===== src/rtl/conv_mac_engine_if.sv =====
// Handshake bundle for conv_mac_engine: input beat stream (data/kernel vectors)
// and accumulated-result stream. The engine connects to the slave modport.
interface conv_mac_engine_if #(
   parameter int DATA_W  = 8,
   parameter int LEN     = 8,
   parameter int GUARD_W = 8,
   parameter int BEAT_W  = 8
);
   localparam int RES_W = 2 * DATA_W + $clog2(LEN) + GUARD_W;

   logic [LEN*DATA_W-1:0] data;
   logic [LEN*DATA_W-1:0] kernel;
   logic                  in_last;
   logic                  in_valid;
   logic                  in_ready;
   logic [RES_W-1:0]      result;
   logic [BEAT_W-1:0]     result_beats;
   logic                  result_sat;
   logic                  out_valid;
   logic                  out_ready;

   modport master (
      output data, kernel, in_last, in_valid, out_ready,
      input  in_ready, result, result_beats, result_sat, out_valid
   );

   modport slave (
      input  data, kernel, in_last, in_valid, out_ready,
      output in_ready, result, result_beats, result_sat, out_valid
   );
endinterface


===== src/rtl/conv_mac_engine.sv =====
// Three-stage LEN-lane multiply / adder-tree / packet accumulator engine.
// Define CONV_MAC_SATURATE_EN to clamp accumulator overflow and report it on result_sat.
module conv_mac_engine #(
   parameter int DATA_W  = 8,
   parameter int LEN     = 8,
   parameter int SIGNED  = 0,
   parameter int GUARD_W = 8,
   parameter int BEAT_W  = 8
) (
   input  logic             clk,
   input  logic             rst,
   conv_mac_engine_if.slave bus
);
   localparam int PROD_W = 2 * DATA_W;
   localparam int RES_W  = PROD_W + $clog2(LEN) + GUARD_W;
   localparam int EXT_W  = RES_W - PROD_W;
   localparam logic [BEAT_W-1:0] BEAT_MAX = '1;
   localparam logic [BEAT_W-1:0] BEAT_ONE = BEAT_W'(1);

   logic                en;
   logic [PROD_W-1:0]   prod_next   [LEN];
   logic [PROD_W-1:0]   s1_prod_reg [LEN];
   logic                s1_valid_reg;
   logic                s1_last_reg;
   logic [RES_W-1:0]    node        [2*LEN-1];
   logic [RES_W-1:0]    tree_sum;
   logic [RES_W-1:0]    s2_sum_reg;
   logic                s2_valid_reg;
   logic                s2_last_reg;
   logic [RES_W-1:0]    acc_reg;
   logic [RES_W-1:0]    acc_next;
   logic [BEAT_W-1:0]   beat_cnt_reg;
   logic [BEAT_W-1:0]   beat_next;
   logic [RES_W-1:0]    result_reg;
   logic [BEAT_W-1:0]   result_beats_reg;
   logic                out_valid_reg;

   // The whole pipeline stalls only while a finished result waits for its consumer.
   assign en           = !out_valid_reg || bus.out_ready;
   assign bus.in_ready = en;

   genvar gi;
   generate
      for (gi = 0; gi < LEN; gi++) begin : g_lane
         logic [DATA_W-1:0] d_lane;
         logic [DATA_W-1:0] k_lane;
         logic [PROD_W-1:0] d_ext;
         logic [PROD_W-1:0] k_ext;

         assign d_lane = bus.data[gi*DATA_W +: DATA_W];
         assign k_lane = bus.kernel[gi*DATA_W +: DATA_W];

         if (SIGNED != 0) begin : g_signed
            assign d_ext = {{DATA_W{d_lane[DATA_W-1]}}, d_lane};
            assign k_ext = {{DATA_W{k_lane[DATA_W-1]}}, k_lane};
         end else begin : g_unsigned
            assign d_ext = {{DATA_W{1'b0}}, d_lane};
            assign k_ext = {{DATA_W{1'b0}}, k_lane};
         end

         // Low 2*DATA_W bits of the extended product are exact in both modes.
         assign prod_next[gi] = d_ext * k_ext;
      end
   endgenerate

   function automatic logic [RES_W-1:0] extend(input logic [PROD_W-1:0] p);
      if (SIGNED != 0) begin
         return {{EXT_W{p[PROD_W-1]}}, p};
      end
      return {{EXT_W{1'b0}}, p};
   endfunction

   // Binary heap adder tree: leaves at LEN-1..2*LEN-2, root at node 0.
   always_comb begin
      for (int i = 0; i < 2 * LEN - 1; i++) begin
         node[i] = '0;
      end
      for (int i = 0; i < LEN; i++) begin
         node[LEN-1+i] = extend(s1_prod_reg[i]);
      end
      for (int i = LEN - 2; i >= 0; i--) begin
         node[i] = node[2*i+1] + node[2*i+2];
      end
   end

   assign tree_sum  = node[0];
   assign beat_next = (beat_cnt_reg == BEAT_MAX) ? beat_cnt_reg : beat_cnt_reg + BEAT_ONE;

`ifdef CONV_MAC_SATURATE_EN
   logic [RES_W:0] wide_sum;
   logic           acc_ovf;
   logic           sat_reg;
   logic           result_sat_reg;

   always_comb begin
      if (SIGNED != 0) begin
         wide_sum = {acc_reg[RES_W-1], acc_reg} + {s2_sum_reg[RES_W-1], s2_sum_reg};
      end else begin
         wide_sum = {1'b0, acc_reg} + {1'b0, s2_sum_reg};
      end
      acc_ovf  = 1'b0;
      acc_next = wide_sum[RES_W-1:0];
      if (SIGNED != 0) begin
         // Signed overflow shows as disagreement between the two top bits.
         if (wide_sum[RES_W] != wide_sum[RES_W-1]) begin
            acc_ovf  = 1'b1;
            acc_next = wide_sum[RES_W] ? {1'b1, {(RES_W-1){1'b0}}} : {1'b0, {(RES_W-1){1'b1}}};
         end
      end else if (wide_sum[RES_W]) begin
         acc_ovf  = 1'b1;
         acc_next = '1;
      end
   end

   always_ff @(posedge clk or negedge rst) begin
      if (!rst) begin
         sat_reg        <= 1'b0;
         result_sat_reg <= 1'b0;
      end else if (en && s2_valid_reg) begin
         if (s2_last_reg) begin
            result_sat_reg <= sat_reg | acc_ovf;
            sat_reg        <= 1'b0;
         end else begin
            sat_reg <= sat_reg | acc_ovf;
         end
      end
   end

   assign bus.result_sat = result_sat_reg;
`else
   assign acc_next       = acc_reg + s2_sum_reg;
   assign bus.result_sat = 1'b0;
`endif

   always_ff @(posedge clk or negedge rst) begin
      if (!rst) begin
         for (int i = 0; i < LEN; i++) begin
            s1_prod_reg[i] <= '0;
         end
         s1_valid_reg     <= 1'b0;
         s1_last_reg      <= 1'b0;
         s2_sum_reg       <= '0;
         s2_valid_reg     <= 1'b0;
         s2_last_reg      <= 1'b0;
         acc_reg          <= '0;
         beat_cnt_reg     <= '0;
         result_reg       <= '0;
         result_beats_reg <= '0;
         out_valid_reg    <= 1'b0;
      end else if (en) begin
         s1_valid_reg <= bus.in_valid;
         s1_last_reg  <= bus.in_valid && bus.in_last;
         if (bus.in_valid) begin
            for (int i = 0; i < LEN; i++) begin
               s1_prod_reg[i] <= prod_next[i];
            end
         end

         s2_sum_reg   <= tree_sum;
         s2_valid_reg <= s1_valid_reg;
         s2_last_reg  <= s1_last_reg;

         // A result is either replaced by the next one or retired on this edge.
         out_valid_reg <= 1'b0;
         if (s2_valid_reg) begin
            if (s2_last_reg) begin
               result_reg       <= acc_next;
               result_beats_reg <= beat_next;
               out_valid_reg    <= 1'b1;
               acc_reg          <= '0;
               beat_cnt_reg     <= '0;
            end else begin
               acc_reg      <= acc_next;
               beat_cnt_reg <= beat_next;
            end
         end
      end
   end

   assign bus.result       = result_reg;
   assign bus.result_beats = result_beats_reg;
   assign bus.out_valid    = out_valid_reg;
endmodule


===== src/flat_wrapper.sv =====
// flat-port wrapper written by rule: the top's interface ports become plain ports
module conv_mac_engine_flat 
#(
   parameter int DATA_W  = 8,
   parameter int LEN     = 8,
   parameter int SIGNED  = 0,
   parameter int GUARD_W = 8,
   parameter int BEAT_W  = 8
)
  (clk, rst, bus_data, bus_kernel, bus_in_last, bus_in_valid, bus_out_ready, bus_in_ready, bus_result, bus_result_beats, bus_result_sat, bus_out_valid);
  conv_mac_engine_if #(.DATA_W(DATA_W), .LEN(LEN), .GUARD_W(GUARD_W), .BEAT_W(BEAT_W)) bus_i ();
  input  logic clk;
  input  logic rst;
  input wire logic [$bits(bus_i.data)-1:0] bus_data;
  input wire logic [$bits(bus_i.kernel)-1:0] bus_kernel;
  input wire logic [$bits(bus_i.in_last)-1:0] bus_in_last;
  input wire logic [$bits(bus_i.in_valid)-1:0] bus_in_valid;
  input wire logic [$bits(bus_i.out_ready)-1:0] bus_out_ready;
  output wire logic [$bits(bus_i.in_ready)-1:0] bus_in_ready;
  output wire logic [$bits(bus_i.result)-1:0] bus_result;
  output wire logic [$bits(bus_i.result_beats)-1:0] bus_result_beats;
  output wire logic [$bits(bus_i.result_sat)-1:0] bus_result_sat;
  output wire logic [$bits(bus_i.out_valid)-1:0] bus_out_valid;
  assign bus_i.data = bus_data;
  assign bus_i.kernel = bus_kernel;
  assign bus_i.in_last = bus_in_last;
  assign bus_i.in_valid = bus_in_valid;
  assign bus_i.out_ready = bus_out_ready;
  assign bus_in_ready = bus_i.in_ready;
  assign bus_result = bus_i.result;
  assign bus_result_beats = bus_i.result_beats;
  assign bus_result_sat = bus_i.result_sat;
  assign bus_out_valid = bus_i.out_valid;
  conv_mac_engine #(.DATA_W(DATA_W), .LEN(LEN), .SIGNED(SIGNED), .GUARD_W(GUARD_W), .BEAT_W(BEAT_W)) u_core (.clk(clk), .rst(rst), .bus(bus_i));
endmodule

===== config.mk =====
export PLATFORM = ihp-sg13g2
export DESIGN_NAME = conv_mac_engine_flat
export DESIGN_NICKNAME = d
export VERILOG_FILES = /design/src/rtl/conv_mac_engine_if.sv /design/src/rtl/conv_mac_engine.sv /design/src/flat_wrapper.sv
export SDC_FILE = /design/constraint.sdc
export NUM_CORES = 2
export LEC_CHECK = 0
export ABC_AREA = 1
export BUFFER_PORTS_ARGS = -buffer_cell sg13g2_buf_2
export CAP_MARGIN = 20
export CELL_PAD_IN_SITES_DETAIL_PLACEMENT = 1
export CELL_PAD_IN_SITES_GLOBAL_PLACEMENT = 2
export CORE_MARGIN = 25
export CORE_UTILIZATION = 39
export CTS_BUF_LIST = sg13g2_buf_4 sg13g2_buf_8
export DETAILED_ROUTE_END_ITERATION = 12
export PLACE_DENSITY_LB_ADDON = 0.1
export SKIP_LAST_GASP = 1
export SLEW_MARGIN = 20
export SYNTH_ARGS = -nofsm -noshare
export SYNTH_HDL_FRONTEND = slang
export SYNTH_SLANG_ARGS = --single-unit
export TNS_END_PERCENT = 20

===== constraint.sdc =====
create_clock -name clk -period 3.1 [get_ports clk]
set_input_delay 0.31 -clock clk [delete_from_list [all_inputs] [get_ports clk]]
set_output_delay 0.31 -clock clk [all_outputs]
set_load 0.01 [all_outputs]

===== ihp-sg13g2_excerpts/config.mk =====
# Excerpt of ihp-sg13g2/config.mk
# A value set with ?= is a default, which the design's own settings replace.
export DONT_USE_CELLS += \
sg13g2_lgcp_1 \
sg13g2_sighold \
sg13g2_slgcp_1 \
sg13g2_dfrbp_2
export CORE_MARGIN ?= 17.5
export PLACE_DENSITY ?= 0.65
export MIN_ROUTING_LAYER    ?= Metal2
export MAX_ROUTING_LAYER    ?= Metal5

===== ihp-sg13g2_excerpts/tech.lef =====
# Excerpt of ihp-sg13g2/lef/sg13g2_tech.lef
LAYER Metal1
  TYPE ROUTING ;
  DIRECTION HORIZONTAL ;
  PITCH 0.42 ;
  WIDTH 0.16 ;
END Metal1
LAYER Metal2
  TYPE ROUTING ;
  DIRECTION VERTICAL ;
  PITCH 0.48 ;
  WIDTH 0.20 ;
END Metal2
LAYER Metal3
  TYPE ROUTING ;
  DIRECTION HORIZONTAL ;
  PITCH 0.42 ;
  WIDTH 0.20 ;
END Metal3
LAYER Metal4
  TYPE ROUTING ;
  DIRECTION VERTICAL ;
  PITCH 0.48 ;
  WIDTH 0.20 ;
END Metal4
LAYER Metal5
  TYPE ROUTING ;
  DIRECTION HORIZONTAL ;
  PITCH 0.42 ;
  WIDTH 0.20 ;
END Metal5
# Excerpt of ihp-sg13g2/lef/sg13g2_stdcell.lef
SITE CoreSite
  CLASS CORE ;
  SIZE 0.48 BY 3.78 ;
END CoreSite

===== ihp-sg13g2_excerpts/setRC.tcl =====
# Excerpt of ihp-sg13g2/setRC.tcl
# Resistance in kohm and capacitance in pF, per um of wire. Final timing uses extracted values instead.
set_layer_rc -layer Metal2 -resistance 2.53519E-03 -capacitance 1.69121E-04
set_layer_rc -layer Metal3 -resistance 1.54329E-03 -capacitance 1.82832E-04
set_layer_rc -layer Metal4 -resistance 6.31424E-04 -capacitance 1.66454E-04
set_layer_rc -layer Metal5 -resistance 6.84051E-04 -capacitance 8.57431E-05
set_wire_rc -signal -resistance 2.07259E-03 -capacitance 1.73072E-04
set_wire_rc -clock -resistance 2.48603E-03 -capacitance 1.44812E-04

===== ihp-sg13g2_excerpts/cells.lib =====
/* Excerpt of the cell library that the flow read, with its values unchanged. It holds, for a
   selection of cell families, the type with the most total area after synthesis. It also covers
   part of the worst setup path after synthesis. Delay tables are given for some arcs of that path,
   cut to the rows and columns near its slews and loads. Where several tables fit an arc's edges,
   the slowest sets its delay; tables that set no delay on this path are left out. Further tables
   are examples, with their first few index points only. Everything else is left out. */
/* ihp-sg13g2/lib/sg13g2_stdcell_typ_1p20V_25C.lib */
library (sg13g2_stdcell_typ_1p20V_25C) {
  delay_model : table_lookup;
  capacitive_load_unit (1,pf);
  leakage_power_unit : "1pW";
  time_unit : "1ns";
  voltage_unit : "1V";
  input_threshold_pct_fall : 50;
  input_threshold_pct_rise : 50;
  nom_temperature : 25;
  nom_voltage : 1.2;
  output_threshold_pct_fall : 50;
  output_threshold_pct_rise : 50;
  slew_lower_threshold_pct_fall : 20;
  slew_lower_threshold_pct_rise : 20;
  slew_upper_threshold_pct_fall : 80;
  slew_upper_threshold_pct_rise : 80;
  operating_conditions (sg13g2_stdcell_typ_1p20V_25C) {
    process : 1;
    temperature : 25;
    voltage : 1.2;
  }
  lu_table_template (TIMING_DELAY_7x7ds1) {
    variable_1 : input_net_transition;
    variable_2 : total_output_net_capacitance;
  }
  power_lut_template (passive_POWER_7x1ds1) {
    variable_1 : input_transition_time;
  }
  cell (sg13g2_a21oi_1) {
    area : 9.072;
    pin (Y) {
      direction : "output";
      function : "!((A1*A2)+B1)";
      timing () {
        related_pin : "A1";
        timing_sense : negative_unate;
        timing_type : combinational;
        cell_rise (TIMING_DELAY_7x7ds1) {
          index_1 ("0.0186, 0.0966");
          index_2 ("0.001, 0.0234");
          values ( \
            "0.0469102, 0.178703", \
            "0.0726478, 0.211162" \
          );
        }
      }
    }
    pin (A1) {
      direction : "input";
      capacitance : 0.00301392;
    }
    pin (A2) {
      direction : "input";
      capacitance : 0.00304949;
    }
    pin (B1) {
      direction : "input";
      capacitance : 0.00287829;
    }
  }
  cell (sg13g2_dfrbpq_1) {
    area : 48.9888;
    cell_leakage_power : 510.516;
    pin (Q) {
      direction : "output";
      function : "IQ";
    }
    pin (CLK) {
      direction : "input";
      capacitance : 0.00276968;
      internal_power () {
        rise_power (passive_POWER_7x1ds1) {
          index_1 ("0.0186, 0.0966");
          values ( \
            "0.0110468, 0.0106605" \
          );
        }
      }
    }
    pin (D) {
      direction : "input";
      capacitance : 0.00141962;
    }
    pin (RESET_B) {
      direction : "input";
      capacitance : 0.00508666;
    }
    ff (IQ,IQN) {
      clear : "RESET_B'";
      clocked_on : "CLK";
      next_state : "D";
    }
  }
  cell (sg13g2_inv_1) {
    area : 5.4432;
    pin (Y) {
      direction : "output";
      function : "!(A)";
      timing () {
        related_pin : "A";
        timing_sense : negative_unate;
        timing_type : combinational;
        cell_fall (TIMING_DELAY_7x7ds1) {
          index_1 ("0.0186, 0.0966");
          index_2 ("0.001, 0.0234");
          values ( \
            "0.0198838, 0.0721482", \
            "0.0396842, 0.11785" \
          );
        }
      }
    }
    pin (A) {
      direction : "input";
      capacitance : 0.00286745;
    }
  }
  cell (sg13g2_nand2_1) {
    area : 7.2576;
    cell_leakage_power : 81.2456;
    pin (Y) {
      direction : "output";
      function : "!(A*B)";
      timing () {
        related_pin : "A";
        timing_sense : negative_unate;
        timing_type : combinational;
        cell_rise (TIMING_DELAY_7x7ds1) {
          index_1 ("0.0186, 0.0966, 0.174");
          index_2 ("0.001, 0.0234");
          values ( \
            "0.022718, 0.0868603", \
            "0.0437056, 0.129513", \
            "0.0541793, 0.163308" \
          );
        }
      }
    }
    pin (A) {
      direction : "input";
      capacitance : 0.00288593;
    }
    pin (B) {
      direction : "input";
      capacitance : 0.00297812;
    }
  }
  cell (sg13g2_o21ai_1) {
    area : 9.072;
    pin (Y) {
      direction : "output";
      function : "!((A1+A2)*B1)";
      timing () {
        related_pin : "A2";
        timing_sense : negative_unate;
        timing_type : combinational;
        cell_rise (TIMING_DELAY_7x7ds1) {
          index_1 ("0.0186, 0.0966, 0.174");
          index_2 ("0.001, 0.0234, 0.039");
          values ( \
            "0.0584838, 0.216364, 0.323736", \
            "0.0878974, 0.251992, 0.359716", \
            "0.108542, 0.286795, 0.394957" \
          );
        }
      }
    }
    pin (A1) {
      direction : "input";
      capacitance : 0.00337155;
    }
    pin (A2) {
      direction : "input";
      capacitance : 0.0033406;
    }
    pin (B1) {
      direction : "input";
      capacitance : 0.00320963;
    }
  }
  cell (sg13g2_xnor2_1) {
    area : 14.5152;
    cell_leakage_power : 194.767;
    pin (Y) {
      direction : "output";
      function : "!(A^B)";
      timing () {
        related_pin : "B";
        timing_sense : positive_unate;
        timing_type : combinational;
        when : "A";
        cell_rise (TIMING_DELAY_7x7ds1) {
          index_1 ("0.0186, 0.0966, 0.174, 0.3294");
          index_2 ("0.001, 0.0234");
          values ( \
            "0.0680719, 0.134896", \
            "0.100331, 0.168662", \
            "0.121679, 0.190904", \
            "0.151833, 0.223555" \
          );
        }
      }
    }
    pin (A) {
      direction : "input";
      capacitance : 0.00562179;
    }
    pin (B) {
      direction : "input";
      capacitance : 0.00508831;
    }
  }
}

# Word-level counts from Yosys, hierarchy flattened
# Cells that the tools add are included.
# classes
order_cmp	0
reduce_logical	6
eq_ne	1
multipliers	8
div	0
shift	0
muxes	5
n_bitwise	0
add_sub_neg	9
# op_table
cell	count
$mul A8 B8 Y16	8
$add A27 B27 Y27	4
$add A16 B16 Y17	4
$mux W27	1
$mux W8	2
$add A8 B1 Y8 const B	1
$eq A8 B8 Y1 const B	1
$reduce_and A2 Y1	2
$reduce_and A3 Y1	1
$mux W1	2
$logic_and A1 B1 Y1	1
$logic_not A1 Y1	1
$logic_or A1 B1 Y1	1
# word_totals
reg_bits	230
out_inout_bits	38
rom_bits	0
word_cells	47
mem_bits_rw	0
n_memories	0
latch_bits	0

# Logic depth before layout (Yosys ltp)
# depth
ltp_word	3
mapped_depth	40
mapped_depth_nobuf	38

# Worst setup path after synthesis
# OpenSTA, ideal clock, no wires.
# synth_path
path_kind	input -> register
start	in bus_kernel[34]
end	reg u_core.s1_prod_reg (netlist bit u_core.node[95])
path_slack_ns	0.234
stages	26
required_ns	2.974
arrival_ns	2.740
setup_ns	0.126
path_cell_list	buf_2 nand2_1 nor2_1 xnor2_1 xnor2_1 xor2_1 xnor2_1 xor2_1 xor2_1 a21oi_1 nand2b_1 nand2_1 nand2_1 o21ai_1 a21oi_1 nand2_1 and2_1 nand2_1 nand2_1 o21ai_1 o21ai_1 a21oi_1 inv_1 a21oi_1 xor2_1 a21oi_1
# synth_between
elab_chain_len	1
# synth_rtl
item	line	text
start: declaration	flat_wrapper.sv:15	input wire logic [$bits(bus_i.kernel)-1:0] bus_kernel;
$mul A8 B8 Y16	conv_mac_engine.sv:62	assign prod_next[gi] = d_ext * k_ext;
end signal: indexed assignment	conv_mac_engine.sv:155	s1_prod_reg[i] <= prod_next[i];
end: declaration	conv_mac_engine.sv:22	logic [PROD_W-1:0] s1_prod_reg [LEN];
# Every way passes these cells.
# A chain may end at the register's enable or synchronous reset.

# Worst setup path in the final report
# layout_path
start	reg u_core.s1_prod_reg (netlist bit u_core.node[55])
end	reg u_core.s2_sum_reg[17]
# layout_between
elab_chain_len	3
# layout_rtl
item	line	text
$add A16 B16 Y17	conv_mac_engine.sv:82	node[i] = node[2*i+1] + node[2*i+2];
$add A27 B27 Y27 (2 in series)	conv_mac_engine.sv:82	
end signal: assignment	conv_mac_engine.sv:159	s2_sum_reg <= tree_sum;
end: declaration	conv_mac_engine.sv:27	logic [RES_W-1:0] s2_sum_reg;
# Every way passes these cells.

# The excerpt's cells in the synthesized netlist
# synth_cell_usage
cell	count	total_area_um2
dfrbpq_1	222	10875.5
nand2_1	1069	7758.4
xnor2_1	505	7330.2
a21oi_1	391	3547.2
inv_1	483	2629.1
o21ai_1	184	1669.2
other types (27)	1839	18496.5
total	4693	52306.0

# Cell delays on the worst setup path before layout
# OpenSTA, ideal clock, no wires.
# synth_path_start
path_kind	input -> register
port_arrival_ns	0.3100
# synth_path_arcs
cell	pins	edges	input_transition_ns	fanout	output_load_pF	arc_delay_ns	t_out_ns
buf_2	A->X	rise->rise	0.0000	8	0.0243	0.0826	0.3926
nand2_1	B->Y	rise->fall	0.0597	3	0.0116	0.0951	0.4878
nor2_1	B->Y	fall->rise	0.0810	2	0.0082	0.0999	0.5876
xnor2_1	B->Y	rise->rise	0.0952	2	0.0082	0.1219	0.7095
xnor2_1	B->Y	rise->rise	0.1071	2	0.0084	0.1257	0.8352
xor2_1	B->X	rise->rise	0.1098	2	0.0081	0.1512	0.9864
xnor2_1	B->Y	rise->rise	0.0995	2	0.0081	0.1229	1.1094
xor2_1	B->X	rise->rise	0.1068	2	0.0082	0.1510	1.2604
xor2_1	B->X	rise->fall	0.0996	2	0.0081	0.1035	1.3640
a21oi_1	A1->Y	fall->rise	0.0789	2	0.0081	0.1101	1.4741
nand2b_1	A_N->Y	rise->rise	0.0959	1	0.0029	0.0908	1.5649
nand2_1	A->Y	rise->fall	0.0373	2	0.0079	0.0660	1.6309
(+2 left out)	n/a	n/a	n/a	n/a	n/a	n/a	n/a
a21oi_1	A1->Y	fall->rise	0.0741	2	0.0080	0.1081	1.8478
nand2_1	A->Y	rise->fall	0.0965	1	0.0025	0.0607	1.9085
and2_1	A->X	fall->fall	0.0420	2	0.0079	0.0838	1.9923
nand2_1	A->Y	fall->rise	0.0361	1	0.0029	0.0334	2.0257
nand2_1	A->Y	rise->fall	0.0380	2	0.0082	0.0676	2.0933
o21ai_1	A2->Y	fall->rise	0.0611	2	0.0086	0.1295	2.2228
o21ai_1	A2->Y	rise->fall	0.1248	2	0.0081	0.1027	2.3255
a21oi_1	A1->Y	fall->rise	0.0710	2	0.0080	0.1070	2.4325
inv_1	A->Y	rise->fall	0.0947	1	0.0030	0.0463	2.4788
a21oi_1	A1->Y	fall->rise	0.0306	2	0.0075	0.0893	2.5681
xor2_1	B->X	rise->rise	0.0912	1	0.0030	0.1156	2.6837
a21oi_1	A1->Y	rise->fall	0.0591	1	0.0014	0.0566	2.7403
# synth_capture
arrival_ns	2.7403
required_ns	2.9739
path_slack_ns	0.2336

==> results.sh <==
export IMPL_insertion_delay_ps=300
export IMPL_grt_pass1_wl_mm=174.4
export IMPL_port_buffer_count=169
export IMPL_largest_reg_flops=128
export IMPL_die_h_um=416.2
export IMPL_tap_cells=0
export IMPL_synth_seq_area_share=0.2079
export IMPL_crit_family="simple AND/OR/NAND/NOR gates"
export IMPL_drt_iter0_drc=773
export IMPL_tightest_slew_ps=353.8
export IMPL_row_count=96
export IMPL_min_delay_path_class="input pin to register"
export IMPL_pin_count=171
export IMPL_final_antenna_net_count=0
export IMPL_synth_top_flop_cell="dfrbpq_1"
export IMPL_clock_fmax_mhz=329.4
export IMPL_fin_nets=5085
export IMPL_htree_levels=3
export IMPL_coreArea_sq_um=132700
export IMPL_metal3RoutedLength_mm=49.80
export IMPL_worstPathArrival_ps=3220
export IMPL_grt_overflow=0
export IMPL_cts_made_buffers=38
export IMPL_worst_setup_path_start_kind="register"
export IMPL_worstPathRequired_ps=3290
export IMPL_relSlewSlack=0.8589
export IMPL_max_stage_delay_ps=210
export IMPL_diodes=0
export IMPL_antenna_found_initial=0
export IMPL_avgSynthCellArea_sq_um=11.15
export IMPL_post_synth_top_count_cell="nand2_1"
export IMPL_yosysTopAreaCellShare=0.2079
export IMPL_viasPerCell=5.440
export IMPL_synth_seq_cells=222
export IMPL_syn_to_final_growth_pct=5.831
export IMPL_cp_buffers_inverters=3
export IMPL_finalHoldViolCount=0
export IMPL_syn_num_nets=4826
export IMPL_first_global_vias=28872
export IMPL_drt_total_wl_mm=109.7
export IMPL_grt_usage=0.08104
export IMPL_die_w_um=416.2
export IMPL_grt_max_degree=9
export IMPL_cts_buffer_depth=3
export IMPL_cts_tree="done"
export IMPL_fin_crit_ps=3036
export IMPL_clk_pin_slew_worst_paths_ps=30
export IMPL_syn_inst=4693
export IMPL_period_share=0.9794
export IMPL_setup_viol_count_final=0
export IMPL_cap_violations=0
export IMPL_status="finished, final reports clean"
export IMPL_root_buffer="buf_8"
export IMPL_r2r_slack_ps=60
export IMPL_num_vias=26984
export IMPL_yosys_top_cells_area="dfrbpq_1, nand2_1, xnor2_1"
export IMPL_crit_fanout=4
export IMPL_wl_metal2_mm=59.29
export IMPL_end_kind="register"
export IMPL_drive_gt1_frac=0.07278
export IMPL_die_area_sq_um=173200
export IMPL_firstDrtPassIters=5
export IMPL_drt_wirelength_per_cell_um=22.12
export IMPL_cts_sinks=222
export IMPL_final_setup_skew_ps=11.68
export IMPL_slew_viol_final=0
export IMPL_metal4_length_um=644
export IMPL_gp_congestion=0.5120
export IMPL_start_util=0.3941
export IMPL_synth_top_area_cell="dfrbpq_1"
export IMPL_dp_final_hpwl_mm=94.41
export IMPL_stdcell_count=4960
export IMPL_cp_slowest_cell="dfrbpq_2"
export IMPL_fanout_violations=0
export IMPL_hold_buffers=0
export IMPL_crit_type="register to register"
export IMPL_dp_cells=4853
export IMPL_netlist_area_sq_um=52310
export IMPL_yosys_warnings=1
export IMPL_synth_cell_types=33
export IMPL_rsz0062_at_grt="yes"
export IMPL_path_common_cell="nand2_2"
export IMPL_synth_commonest_cells="nand2_1, xnor2_1, inv_1"
export IMPL_drc=0
-- area by class of cell --
cell class	instances	area (sq um)
Fill cell	10358	77370
Timing Repair Buffer	427	3513
Tie cell	1	7.258
Inverter	488	2669
Clock buffer	41	967.1
Clock inverter	7	43.55
Multi-Input combinational cell	3774	37260
Sequential cell	222	10890
-- stage by stage --
stage          setup WS (ps)  instance area (sq um)  hold slack [ps]  TNS (ps)  utilization
3_3_place_gp          -90.98                  53680            287.1    -154.6       0.4044
4_1_cts                6.276                  54710            236.0         0       0.4122
6_report               63.78                  55360            265.7         0       0.4171
2_1_floorplan          233.6                  52310            266.9         0            -
3_5_place_dp          -122.6                  53680            286.4    -399.1       0.4044
5_1_grt               -201.8                  55360            245.0     -1685       0.4171
-- cell usage in the layout, fill, tap and decap left out, types with 135 or more instances in the layout --
cell type,n
nand2b_1,150
xor2_1,417
nand2_1,1047
dfrbpq_1,212
nor2b_1,135
inv_1,487
a21oi_1,381
buf_1,235
buf_2,185
nor2_1,453
nand3_1,160
o21ai_1,184
xnor2_1,505
-- metal layers --
metal / track usage / vias to the layer above / share of wire
Metal5: 0 / - / 0
Metal4: 0 / 0 / 0.0059
Metal3: 0.1392 / 103 / 0.45
Metal2: 0.1892 / 11753 / 0.54
Metal1: - / 15128 / -
-- repair_timing --
action / in CTS / in global routing
setup endpoints to repair: 2 / 37
gates resized for setup: 0 / 51
hold endpoints to repair: 0 / 0
pin swaps: 0 / 50
setup buffers: 1 / 58
cloned: 0 / 0
-- worst min-delay path: stages --
cell     delay, ps
buf_2           70
nand2_1        100
o21ai_1         60
-- path summary, 6_finish.rpt --
| kind | start | to | cells past startpoint |
|---|---|---|---|
| worst max-delay path | u_core.node[55]$_DFFE_PN0P_ | u_core.s2_sum_reg[17]$_DFFE_PN0P_ | 32 |
| worst min-delay path | bus_in_last | u_core.s1_last_reg$_DFFE_PN0P_ | 3 |
| worst max register to register | u_core.node[55]$_DFFE_PN0P_ | u_core.s2_sum_reg[17]$_DFFE_PN0P_ | 32 |
| worst min register to register | u_core.s2_valid_reg$_DFFE_PN0P_ | u_core.s2_valid_reg$_DFFE_PN0P_ | 2 |
| max in group asynchronous | rst | u_core.node[113]$_DFFE_PN0P_ | 5 |
| min in group asynchronous | rst | u_core.bus.result[3]$_DFFE_PN0P_ | 1 |
-- logic make-up after synthesis --
group,synth area share
compound gates,0.1162
simple gates,0.3293
other cells,0.0001388
buf+inv,0.08259
flops,0.2079
mux,0.007978
xor+xnor,0.2559
Power is left out: the tool's default activity adds up to more than one toggle a clock period on the data nets, which glitch-free logic cannot reach.
